===== src/rtl/irq_ctrl_ahb.sv =====
// Multi-source interrupt controller with an AHB-Lite slave port.
// Sticky status bits latch event pulses, a software enable mask gates them
// onto a single registered IRQ line, and a CLAIM register hands out the
// lowest-numbered pending source while clearing it.
module irq_ctrl_ahb #(
    parameter int N_SRC = 8
) (
    input  logic             clk,
    input  logic             resetn,
    input  logic             ahb_hsel,
    input  logic [31:0]      ahb_haddr,
    input  logic [1:0]       ahb_hsize,
    input  logic [1:0]       ahb_htrans,
    input  logic [31:0]      ahb_hwdata,
    input  logic             ahb_hwrite,
    output logic [31:0]      ahb_hrdata,
    output logic             ahb_hresp,
    output logic             ahb_hready,
    input  logic [N_SRC-1:0] irq_src,
    output logic             irq_out
);

    localparam logic [1:0] REG_STATUS = 2'd0;
    localparam logic [1:0] REG_ENABLE = 2'd1;
    localparam logic [1:0] REG_CLEAR  = 2'd2;
    localparam logic [1:0] REG_CLAIM  = 2'd3;

    // Lowest set index of a pending vector; 0 when nothing is set.
    function automatic logic [4:0] lowest_idx(input logic [N_SRC-1:0] v);
        logic [4:0] idx;
        idx = '0;
        for (int i = N_SRC - 1; i >= 0; i--) begin
            if (v[i]) idx = 5'(i);
        end
        return idx;
    endfunction

    logic             ap_valid;
    logic             ap_write;
    logic [1:0]       ap_reg;
    logic [N_SRC-1:0] status;
    logic [N_SRC-1:0] enable;
    logic             claim_valid;
    logic [4:0]       claim_id;

    logic             addr_valid;
    logic             dp_write_clear;
    logic             dp_write_enable;
    logic             dp_read_claim;
    logic [N_SRC-1:0] clr;
    logic [N_SRC-1:0] status_next;
    logic [N_SRC-1:0] enable_next;
    logic [N_SRC-1:0] pend;
    logic             unused_ok;

    assign ahb_hresp  = 1'b0;
    assign ahb_hready = 1'b1;

    // Transfer size and undecoded address/data bits carry no meaning here.
    assign unused_ok = ^{ahb_hsize, ahb_haddr[31:4], ahb_haddr[1:0], ahb_hwdata};

    assign addr_valid      = ahb_hsel & ahb_htrans[1];
    assign dp_write_clear  = ap_valid &  ap_write & (ap_reg == REG_CLEAR);
    assign dp_write_enable = ap_valid &  ap_write & (ap_reg == REG_ENABLE);
    assign dp_read_claim   = ap_valid & ~ap_write & (ap_reg == REG_CLAIM);

    // Bits cleared at the coming edge: W1C data plus the claimed source.
    always_comb begin
        clr = '0;
        if (dp_write_clear) clr = ahb_hwdata[N_SRC-1:0];
        for (int i = 0; i < N_SRC; i++) begin
            if (dp_read_claim && claim_valid && (claim_id == 5'(i))) clr[i] = 1'b1;
        end
    end

    // A new pulse beats a simultaneous clear. The claim snapshot drops bits
    // being cleared this cycle so back-to-back claims never repeat an id.
    assign status_next = irq_src | (status & ~clr);
    assign enable_next = dp_write_enable ? ahb_hwdata[N_SRC-1:0] : enable;
    assign pend        = status & ~clr & enable;

    // Address-phase capture, interrupt state and claim snapshot.
    always_ff @(posedge clk) begin
        if (!resetn) begin
            ap_valid    <= 1'b0;
            ap_write    <= 1'b0;
            ap_reg      <= '0;
            status      <= '0;
            enable      <= '0;
            irq_out     <= 1'b0;
            claim_valid <= 1'b0;
            claim_id    <= '0;
        end else begin
            ap_valid <= addr_valid;
            ap_write <= addr_valid & ahb_hwrite;
            ap_reg   <= addr_valid ? ahb_haddr[3:2] : 2'd0;
            status   <= status_next;
            enable   <= enable_next;
            irq_out  <= |(status_next & enable_next);
            if (addr_valid && !ahb_hwrite && (ahb_haddr[3:2] == REG_CLAIM)) begin
                claim_valid <= |pend;
                claim_id    <= lowest_idx(pend);
            end
        end
    end

    // Data-phase read mux; zero for idle cycles and writes.
    always_comb begin
        ahb_hrdata = '0;
        if (ap_valid && !ap_write) begin
            case (ap_reg)
                REG_STATUS: ahb_hrdata = 32'(status);
                REG_ENABLE: ahb_hrdata = 32'(enable);
                REG_CLEAR:  ahb_hrdata = '0;
                default:    ahb_hrdata = {claim_valid, 26'b0, claim_id};
            endcase
        end
    end

endmodule

===== config.mk =====
export PLATFORM = asap7
export DESIGN_NAME = irq_ctrl_ahb
export DESIGN_NICKNAME = d
export VERILOG_FILES = /design/src/rtl/irq_ctrl_ahb.sv
export SDC_FILE = /design/constraint.sdc
export NUM_CORES = 1
export LEC_CHECK = 0
export ABC_AREA = 0
export BUFFER_PORTS_ARGS = -buffer_cell BUFx2_ASAP7_75t_R
export CAP_MARGIN = 0
export CORE_MARGIN = 0.75
export CORE_UTILIZATION = 42
export CORNER = TC
export CTS_BUF_LIST = BUFx4_ASAP7_75t_R
export DETAILED_ROUTE_END_ITERATION = 10
export HOLD_SLACK_MARGIN = 12.0
export PLACE_DENSITY = 0.91
export SLEW_MARGIN = 30
export SYNTH_ARGS = -nofsm -noshare
export SYNTH_HDL_FRONTEND = slang
export SYNTH_SLANG_ARGS = --single-unit

===== constraint.sdc =====
# times in ps, capacitances in fF
create_clock -name clk -period 275 [get_ports clk]
set_input_delay 13.75 -clock clk [delete_from_list [all_inputs] [get_ports clk]]
set_output_delay 13.75 -clock clk [all_outputs]
set_load 0.5 [all_outputs]

==> results.cfg, run 1 <==
[outcome]
run_status = finished, violations left
violations = negative setup slack

[placed_design]
port_buffers = 32
dp_hpwl_um = 402
place_area_um2 = 29.3
globalplace.congestion = 0.553

[grt]
grt_max_degree = 23
track_usage_pct = 8.78
grt_pass1_wl_um = 965
grt_pass1_vias = 2187
overflow = 0

[pwr]
ir_drop_uv = 2420
power_density_nw_per_um2 = 6140
p_leak_nw = 34.2

[cts]
htreeDepth = 1
cts_sinks = 25
cts_tree = done
root_buffer = BUFx4
clock_latency_ps = 55
path_clk_slew_ps = 29
cts_buffers = 3
clockBufferDepth = 2

[worst_hold_path]
min_path_type = in2reg

[floorplanning]
die_h_um = 9.15
initial_core_util_pct = 42.7
die_w_um = 9.15
ios = 115
die-area_um2 = 83.8
rows = 28
core_um2 = 57.6

[timing]
finalMaxSlewViolations = 0
relSlewSlack_pct = 73.3
worst_pin_slew_ps = 85.4
skew_ps = 3.72
period_needed_ps = 289
finalCritPeriodShare_pct = 105
fmax_ghz = 3.45
grt_setup_unrepaired = yes
setup_viol = 7
finalWorstSetupSlack_ps = -14.4
finalHoldViolCount = 0

[logic_synthesis]
syn_area_per_cell_um2 = 0.119
syn-cell-area_um2 = 24.6
yosysSeqAreaShare_pct = 29.6
yosysTopAreaCellShare_pct = 29.6
synthCells = 206
synth.largest_area_cell = DFFHQNx1
yosys-top-cells-area = DFFHQNx1, BUFx2, AOI221x1
ys_seq_elements = 25
yosys_warnings = 1
synthDistinctLibCells = 29

[routing]
viasPerCell = 6.18
routed_wl_um = 589
drc = 0
routedWlPerCell_um = 1.58
drtIter0Drc = 29
antenna_left = 0
drt-pass1-iter-count = 4
vias = 2299

[worst_setup_path]
critPathKind = reg2reg
endpoint = claim_valid
crit_family = compound AO/OA/AOI/OAI gates
critPathMaxStageDelay_ps = 68
cp_num_cells = 7
ff2ff_setup_slack_ps = -14
cp-start-kind = flip-flop
regToRegEndpoint = claim_valid
worst-r2r-cell-count = 7
path_cells = INVx3 > AND4x2 > BUFx6f > AO221x1 > OA22x2 > AND5x1 > AOI211x1
crit_path_end_kind = flip-flop
worstPathRequired_ps = 325
arrival_ps = 339
crit_buf_inv = 2
slowest_stage = DFFHQNx1
crit_fanout = 7
critPathLaunch = ap_valid
r2r-start = ap_valid

[finish]
fillerInstances = 289
n_antenna_cell = 0
fin_area_um2 = 34.8
reg_top3 = enable: 8 flops, status: 8 flops, claim_id: 3 flops
area_growth_pct = 41.4
drive_gt1_share_pct = 56.0
final_util_pct = 60.4
regArea_um2 = 7.29
nets = 397
multi_input_area_um2 = 14.3

[run]
cap_viol_max_count = 0
-- worst reg2reg max path, stage by stage, from the launching register on --
cell and delay (ps):
DFFHQNx1 68, INVx3 18, AND4x2 46, BUFx6f 26, AO221x1 41, OA22x2 33, AND5x1 39, AOI211x1 13
-- synthesized netlist by cell type, drive strengths merged --
library cell,n
OR4,3
DFFHQN,25
AND5,4
OA211,17
AND2,10
OA21,11
AO21,3
NAND2,21
AOI211,3
INV,22
TIEHI,1
OAI21,1
AND3,11
AO32,2
AOI21,2
AOI221,10
AO221,2
NOR2,6
OR5,2
BUF,31
AND4,4
OR2,12
OA221,1
OA22,1
TIELO,1
-- routing by layer --
layer	up-vias	track usage, %	wire length, um
M6	0	0	0
M4	30	2.30	59
M5	0	2.21	21
M1	904	-	-
M2	1198	17.5	198
M3	167	19.9	309
M7	-	0	0
-- placed cells by master, fill, tap and decap left out, drive strengths merged --
master,n
BUF,117
DFFHQN,25
TIELO,24
INV,23
NAND2,21
OA211,17
OR2,12
AND3,11
OA21,11
AOI221,10
AND2,10
NOR2,6
AND4,4
AND5,4
AO21,3
AOI211,3
OR4,3
AO221,2
OR5,2
AOI21,2
AO32,2
OA22,1
OAI21,1
OA221,1
TIEHI,1
-- how the worst min path moves through the flow --
| stage | from | endpoint | depth (start not counted) |
|---|---|---|---|
| finish | irq_src[7] | status[7] | 5 |
| global route | irq_src[7] | status[7] | 5 |
| CTS | irq_src[7] | status[7] | 5 |
| detailed placement | ahb_haddr[3] | ap_reg[1] | 2 |
| global placement | ahb_haddr[2] | ap_reg[0] | 2 |
| floorplan | ahb_haddr[2] | ap_reg[0] | 1 |
-- final cells by class --
type / count / share of cell area (%)
inverters: 22 / 2.94
tie cells: 25 / 3.14
repair buffers: 114 / 25.9
clock buffers: 3 / 0.881
clock inverters: 1 / 0.252
multi-input cells: 126 / 41.3
flip-flops and latches: 25 / 21.0
well taps: 56 / 4.70
-- cells by family after synthesis --
family,share of synthesized area (%)
buffers and inverters,13.7
AND/OR/NAND/NOR,27.1
AO/OA/AOI/OAI,29.2
other,0.356
flip-flops,29.6
-- what timing repair did --
item | CTS | global route
pin swaps | 20 | 3
hold buffers | 54 | 0
gates resized for setup | 9 | 4
endpoints found under the hold margin | 24 | 0
setup buffers | 4 | 2
endpoints found under the setup margin | 7 | 8
-- per-stage QoR --
step | worst slack [ps] | std cells | total power, mW | hold WS (ps) | setup TNS [ps]
3_5_place_dp | -14.6 | 308 | 0.146 | 39.4 | -52.3
6_report | -14.4 | 372 | 0.213 | 15.4 | -65.7
4_1_cts | -11.7 | 370 | 0.211 | 16.1 | -42.3
5_1_grt | -24.1 | 372 | 0.220 | 16.3 | -135
3_3_place_gp | -14.4 | 308 | 0.145 | 39.1 | -48.3
2_1_floorplan | -6.72 | 229 | 0.139 | 20.8 | -8.46
-- report_power, final --
| group | internal [mW] | leakage (nW) | switching (mW) |
|---|---|---|---|
| Clock | 0.0218 | 0.460 | 0.0358 |
| Combinational | 0.0252 | 28.2 | 0.0185 |
| Sequential | 0.109 | 5.57 | 0.00274 |
Note: power is estimated with default switching activity, not from simulation.
==> run 2, diff against run 1 <==
--- a/config.mk
+++ b/config.mk
@@ -15,6 +15,7 @@
 export DETAILED_ROUTE_END_ITERATION = 10
 export HOLD_SLACK_MARGIN = 12.0
 export PLACE_DENSITY = 0.91
+export SETUP_SLACK_MARGIN = 40.0
 export SLEW_MARGIN = 30
 export SYNTH_ARGS = -nofsm -noshare
 export SYNTH_HDL_FRONTEND = slang
==> run 2 against run 1 <==
- the run still ends with negative setup slack unresolved
- highest routed layer unchanged
- largest cell class unchanged
- core utilization rose by 1.1 points
- hold slack got worse by 1.9 ps
- clock skew barely moved
- register-to-register slack got worse by 2 ps
- global-route usage fell by 0.34 points
==> results.cfg, run 2 (same netlist as run 1, synthesis figures left out) <==
[timing]
fmax_ghz = 3.43
grt_setup_unrepaired = yes
skew_ps = 3.69
finalCritPeriodShare_pct = 106
worst_pin_slew_ps = 56.3
finalWorstSetupSlack_ps = -16.9
relSlewSlack_pct = 82.4
period_needed_ps = 292
setup_viol = 9
finalHoldViolCount = 0
finalMaxSlewViolations = 0

[floorplanning]
die_w_um = 9.15
core_um2 = 57.6
die_h_um = 9.15
initial_core_util_pct = 42.7
die-area_um2 = 83.8
rows = 28
ios = 115

[finish]
layout_common_cells = BUFx2, BUFx3, DFFHQNx1, TIELOx1
final_common_cell = BUFx2
reg_top3 = enable: 8 flops, status: 8 flops, claim_id: 3 flops
nets = 394
instances_no_fill = 369
drive_gt1_share_pct = 56.9
n_antenna_cell = 0
area_growth_pct = 44.0

[worst_setup_path]
crit_family = simple AND/OR/NAND/NOR gates
arrival_ps = 346
regToRegEndpoint = irq_out
slowest_stage = DFFHQNx1
worst-r2r-cell-count = 7
worstPathRequired_ps = 329
crit_fanout = 7
critPathMaxStageDelay_ps = 65
crit_top_cell = OR4x1
critPathKind = reg2reg
ff2ff_setup_slack_ps = -17
cp-start-kind = flip-flop
path_cells = BUFx3 > OR4x1 > BUFx6f > OR2x2 > OA211x2 > OR4x1 > OA21x2
r2r-start = ap_write
crit_buf_inv = 2
crit_path_end_kind = flip-flop

[routing]
wl_m4_um = 63
wl_m3_um = 305
m2_length_um = 199
drtIter0Drc = 33
routed_wl_um = 590
drc = 0
vias = 2291
drt-pass1-iter-count = 4
antenna_left = 0
viasPerCell = 6.21
routedWlPerCell_um = 1.60

[placed_design]
place_inst = 312
dp_hpwl_um = 409
globalplace.congestion = 0.547
port_buffers = 32
post-place-ws_ps = -13.5

[outcome]
violations = negative setup slack
run_status = finished, violations left

[cts]
cts_sinks = 25
root_buffer = BUFx4
cts_tree = done
cts_buffers = 3
clockBufferDepth = 2
htreeDepth = 1
path_clk_slew_ps = 28
clock_latency_ps = 55

[pwr]
ir_drop_uv = 2320
p_leak_nw = 36.4
fin_total_pwr_mw = 0.217
power_density_nw_per_um2 = 6120

[worst_hold_path]
min_from = irq_src[4]
hold_path_depth = 4
hold_path_end = status[4]
min_path_type = in2reg

[run]
cap_viol_max_count = 0

[grt]
grt_pass1_vias = 2165
grt_max_degree = 14
track_usage_pct = 8.44
overflow = 0
grt_pass1_wl_um = 926
-- run 2: where the power goes --
part	internal (mW)	switching, mW	leakage, nW
clock network	0.0264	0.0334	0.477
registers	0.109	0.00288	5.57
logic	0.0259	0.0186	30.4
total	0.162	0.0549	36.4
-- run 2: how the worst max path moves through the flow --
stage              from           to  slack (ps)  depth (start not counted)
2_1_floorplan  ap_write  claim_id[1]          -7                          7
3_3_place_gp   ap_write      irq_out         -11                          6
3_5_place_dp   ap_write      irq_out         -13                          6
4_1_cts        ap_valid      irq_out         -14                          7
5_1_grt        ap_write      irq_out         -23                          7
6_report       ap_write      irq_out         -17                          7
-- run 2: final cells by class --
class | count | area, um2
sequential | 25 | 7.29
fill | 281 | 22.1
clock buffer | 4 | 0.408
timing repair buffer | 111 | 9.39
inverter | 22 | 1.02
tie | 25 | 1.09
multi-input combinational | 126 | 14.6
tap | 56 | 1.63
-- run 2: per-layer routing --
layer | track usage (%) | share of wire (%)
M2 | 17.2 | 34
M3 | 18.7 | 52
M4 | 2.06 | 11
M5 | 2.46 | 3.6
M6 | 0 | 0
M7 | 0 | 0
-- run 2: tightest hold or removal path, stage by stage --
cell,delay (ps)
BUFx2,15
BUFx2,18
BUFx2,17
OA21x2,22
-- run 2: stage by stage --
stage	setup TNS, ps	hold slack (ps)	area [um2]	util [%]
after floorplan	-8.46	20.8	25.7	-
after CTS	-52.5	14.5	34.2	59.4
after detailed placement	-39.2	39.2	29.7	51.5
final	-72.6	13.6	35.4	61.5
after global placement	-32.2	39.1	29.7	51.5
after global routing	-141	14.1	35.4	61.5
-- run 2: what timing repair did --
item | CTS | global route
pin swaps | 12 | 11
setup endpoints to repair | 14 | 24
gates resized for setup | 20 | 11
endpoints found under the hold margin | 24 | 0
cloned | 1 | 0
setup buffers | 3 | 5
hold buffers | 44 | 0
==> run 3, diff against run 2 <==
--- a/config.mk
+++ b/config.mk
@@ -9,12 +9,11 @@
 export BUFFER_PORTS_ARGS = -buffer_cell BUFx2_ASAP7_75t_R
 export CAP_MARGIN = 0
 export CORE_MARGIN = 0.75
-export CORE_UTILIZATION = 42
+export CORE_UTILIZATION = 41
 export CORNER = TC
-export CTS_BUF_LIST = BUFx4_ASAP7_75t_R
 export DETAILED_ROUTE_END_ITERATION = 10
 export HOLD_SLACK_MARGIN = 12.0
-export PLACE_DENSITY = 0.91
+export PLACE_DENSITY = 0.89
 export SETUP_SLACK_MARGIN = 40.0
 export SLEW_MARGIN = 30
 export SYNTH_ARGS = -nofsm -noshare
==> constraint.sdc (replaced) <==
# times in ps, capacitances in fF
create_clock -name clk -period 275 [get_ports clk]
set_input_delay 27.5 -clock clk [delete_from_list [all_inputs] [get_ports clk]]
set_output_delay 27.5 -clock clk [all_outputs]
set_load 0.5 [all_outputs]
==> run 3 against run 2 <==
- the flow still finishes with violations (negative setup slack)
- combinational power down 9.0%
- flip-flop and latch count unchanged
- core utilization down 2.6 points
==> results.cfg, run 3 (same netlist as run 1, synthesis figures left out) <==
[outcome]
run_status = finished, violations left
violations = negative setup slack

[cts]
cts_sinks = 25
cts_tree = done
htreeDepth = 1
clock_latency_ps = 51
clockBufferDepth = 2
cts_buffers = 3
root_buffer = BUFx2
path_clk_slew_ps = 43

[timing]
relSlewSlack_pct = 74.1
grt_setup_unrepaired = yes
finalHoldViolCount = 0
skew_ps = 4.55
finalCritPeriodShare_pct = 107
period_needed_ps = 295
setup_viol = 9
worst_pin_slew_ps = 83.0
finalMaxSlewViolations = 0
fmax_ghz = 3.39
finalWorstSetupSlack_ps = -19.7

[finish]
drive_gt1_share_pct = 54.8
reg_top3 = enable: 8 flops, status: 8 flops, claim_id: 3 flops
nets = 384
final_util_pct = 59.0
n_antenna_cell = 0
final_common_cell = BUFx2
layout_common_cells = BUFx2, BUFx3, DFFHQNx1, TIELOx1
fillerInstances = 309
area_growth_pct = 40.0

[worst_setup_path]
critPathMaxStageDelay_ps = 78
path_cells = BUFx6f > AND5x1 > BUFx3 > AOI221x1 > OA211x2 > OR4x1 > OA21x2
worst-r2r-cell-count = 7
ff2ff_setup_slack_ps = -20
crit_buf_inv = 2
crit_path_end_kind = flip-flop
cp-start-kind = flip-flop
endpoint = irq_out
r2r-start = ap_write
worstPathRequired_ps = 329
critPathLaunch = ap_write
crit_fanout = 5
crit_family = compound AO/OA/AOI/OAI gates
cp_num_cells = 7
critPathKind = reg2reg
slowest_stage = DFFHQNx1
arrival_ps = 349
regToRegEndpoint = irq_out

[worst_hold_path]
min_path_type = in2reg

[routing]
viasPerCell = 6.11
wl_m3_um = 299
routedWlPerCell_um = 1.62
antenna_left = 0
routed_wl_um = 581
drtIter0Drc = 31
wl_m4_um = 58
vias = 2192
m2_length_um = 197
drc = 0
drt-pass1-iter-count = 4

[floorplanning]
die_w_um = 9.25
ios = 115
rows = 28
core_um2 = 58.4
initial_core_util_pct = 42.1
die-area_um2 = 85.5
die_h_um = 9.25

[run]
cap_viol_max_count = 0

[grt]
overflow = 0
grt_pass1_wl_um = 902
grt_max_degree = 23
track_usage_pct = 7.99
grt_pass1_vias = 2203

[placed_design]
globalplace.congestion = 0.562
port_buffers = 32
dp_hpwl_um = 422
post-place-ws_ps = -18.8

[pwr]
power_density_nw_per_um2 = 5830
p_leak_nw = 35.8
ir_drop_uv = 1900
[run 3: final cells by class]
class	count	area, um2	share of cell area (%)
clock buffer	4	0.292	0.847
inverter	22	1.05	3.05
multi-input combinational	126	14.3	41.6
sequential	25	7.29	21.2
tap	56	1.63	4.74
tie	25	1.09	3.18
timing repair buffer	101	8.73	25.4
[run 3: how the worst min path moves through the flow]
stage                     slack, ps  depth (start not counted)   endpoint         start
after global placement           53                          2  ap_reg[0]  ahb_haddr[2]
final                            12                          4  status[7]    irq_src[7]
after global routing             10                          4  status[7]    irq_src[7]
after detailed placement         53                          2  ap_reg[0]  ahb_haddr[2]
after CTS                        12                          3  status[2]    irq_src[2]
after floorplan                  35                          1  ap_reg[0]  ahb_haddr[2]
[run 3: per-layer routing]
layer | track usage (%) | share of wire [%]
M2 | 15.6 | 34
M3 | 18.0 | 51
M4 | 2.27 | 10
M5 | 2.43 | 4.1
M6 | 0 | 0
M7 | 0 | 0
[run 3: where the power goes]
group          internal (mW)  total [mW]  switching, mW
sequential             0.109       0.112        0.00290
combinational         0.0229      0.0406         0.0177
clock                 0.0149      0.0482         0.0333
[run 3: what timing repair did]
action,4_1_cts,5_1_grt
endpoints found under the setup margin,15,19
gates resized for setup,15,15
setup buffers,4,6
pin swaps,14,26
cloned,0,1
endpoints found under the hold margin,16,3
hold buffers,30,3
[run 3: worst min-delay path: stages]
cell and delay (ps):
BUFx2 15, BUFx2 17, INVx1 13, AOI21x1 12
[run 3: metrics by stage]
stage          power, mW  hold slack [ps]  instances  TNS [ps]  area [um2]
2_1_floorplan      0.139             34.5        229     -8.46        25.7
3_3_place_gp       0.146             52.9        311     -35.6        29.7
3_5_place_dp       0.146             53.1        311     -45.3        29.7
4_1_cts            0.197             12.2        349      -108        33.1
5_1_grt            0.207             10.3        359      -234        34.4
6_report           0.201             12.5        359      -124        34.4
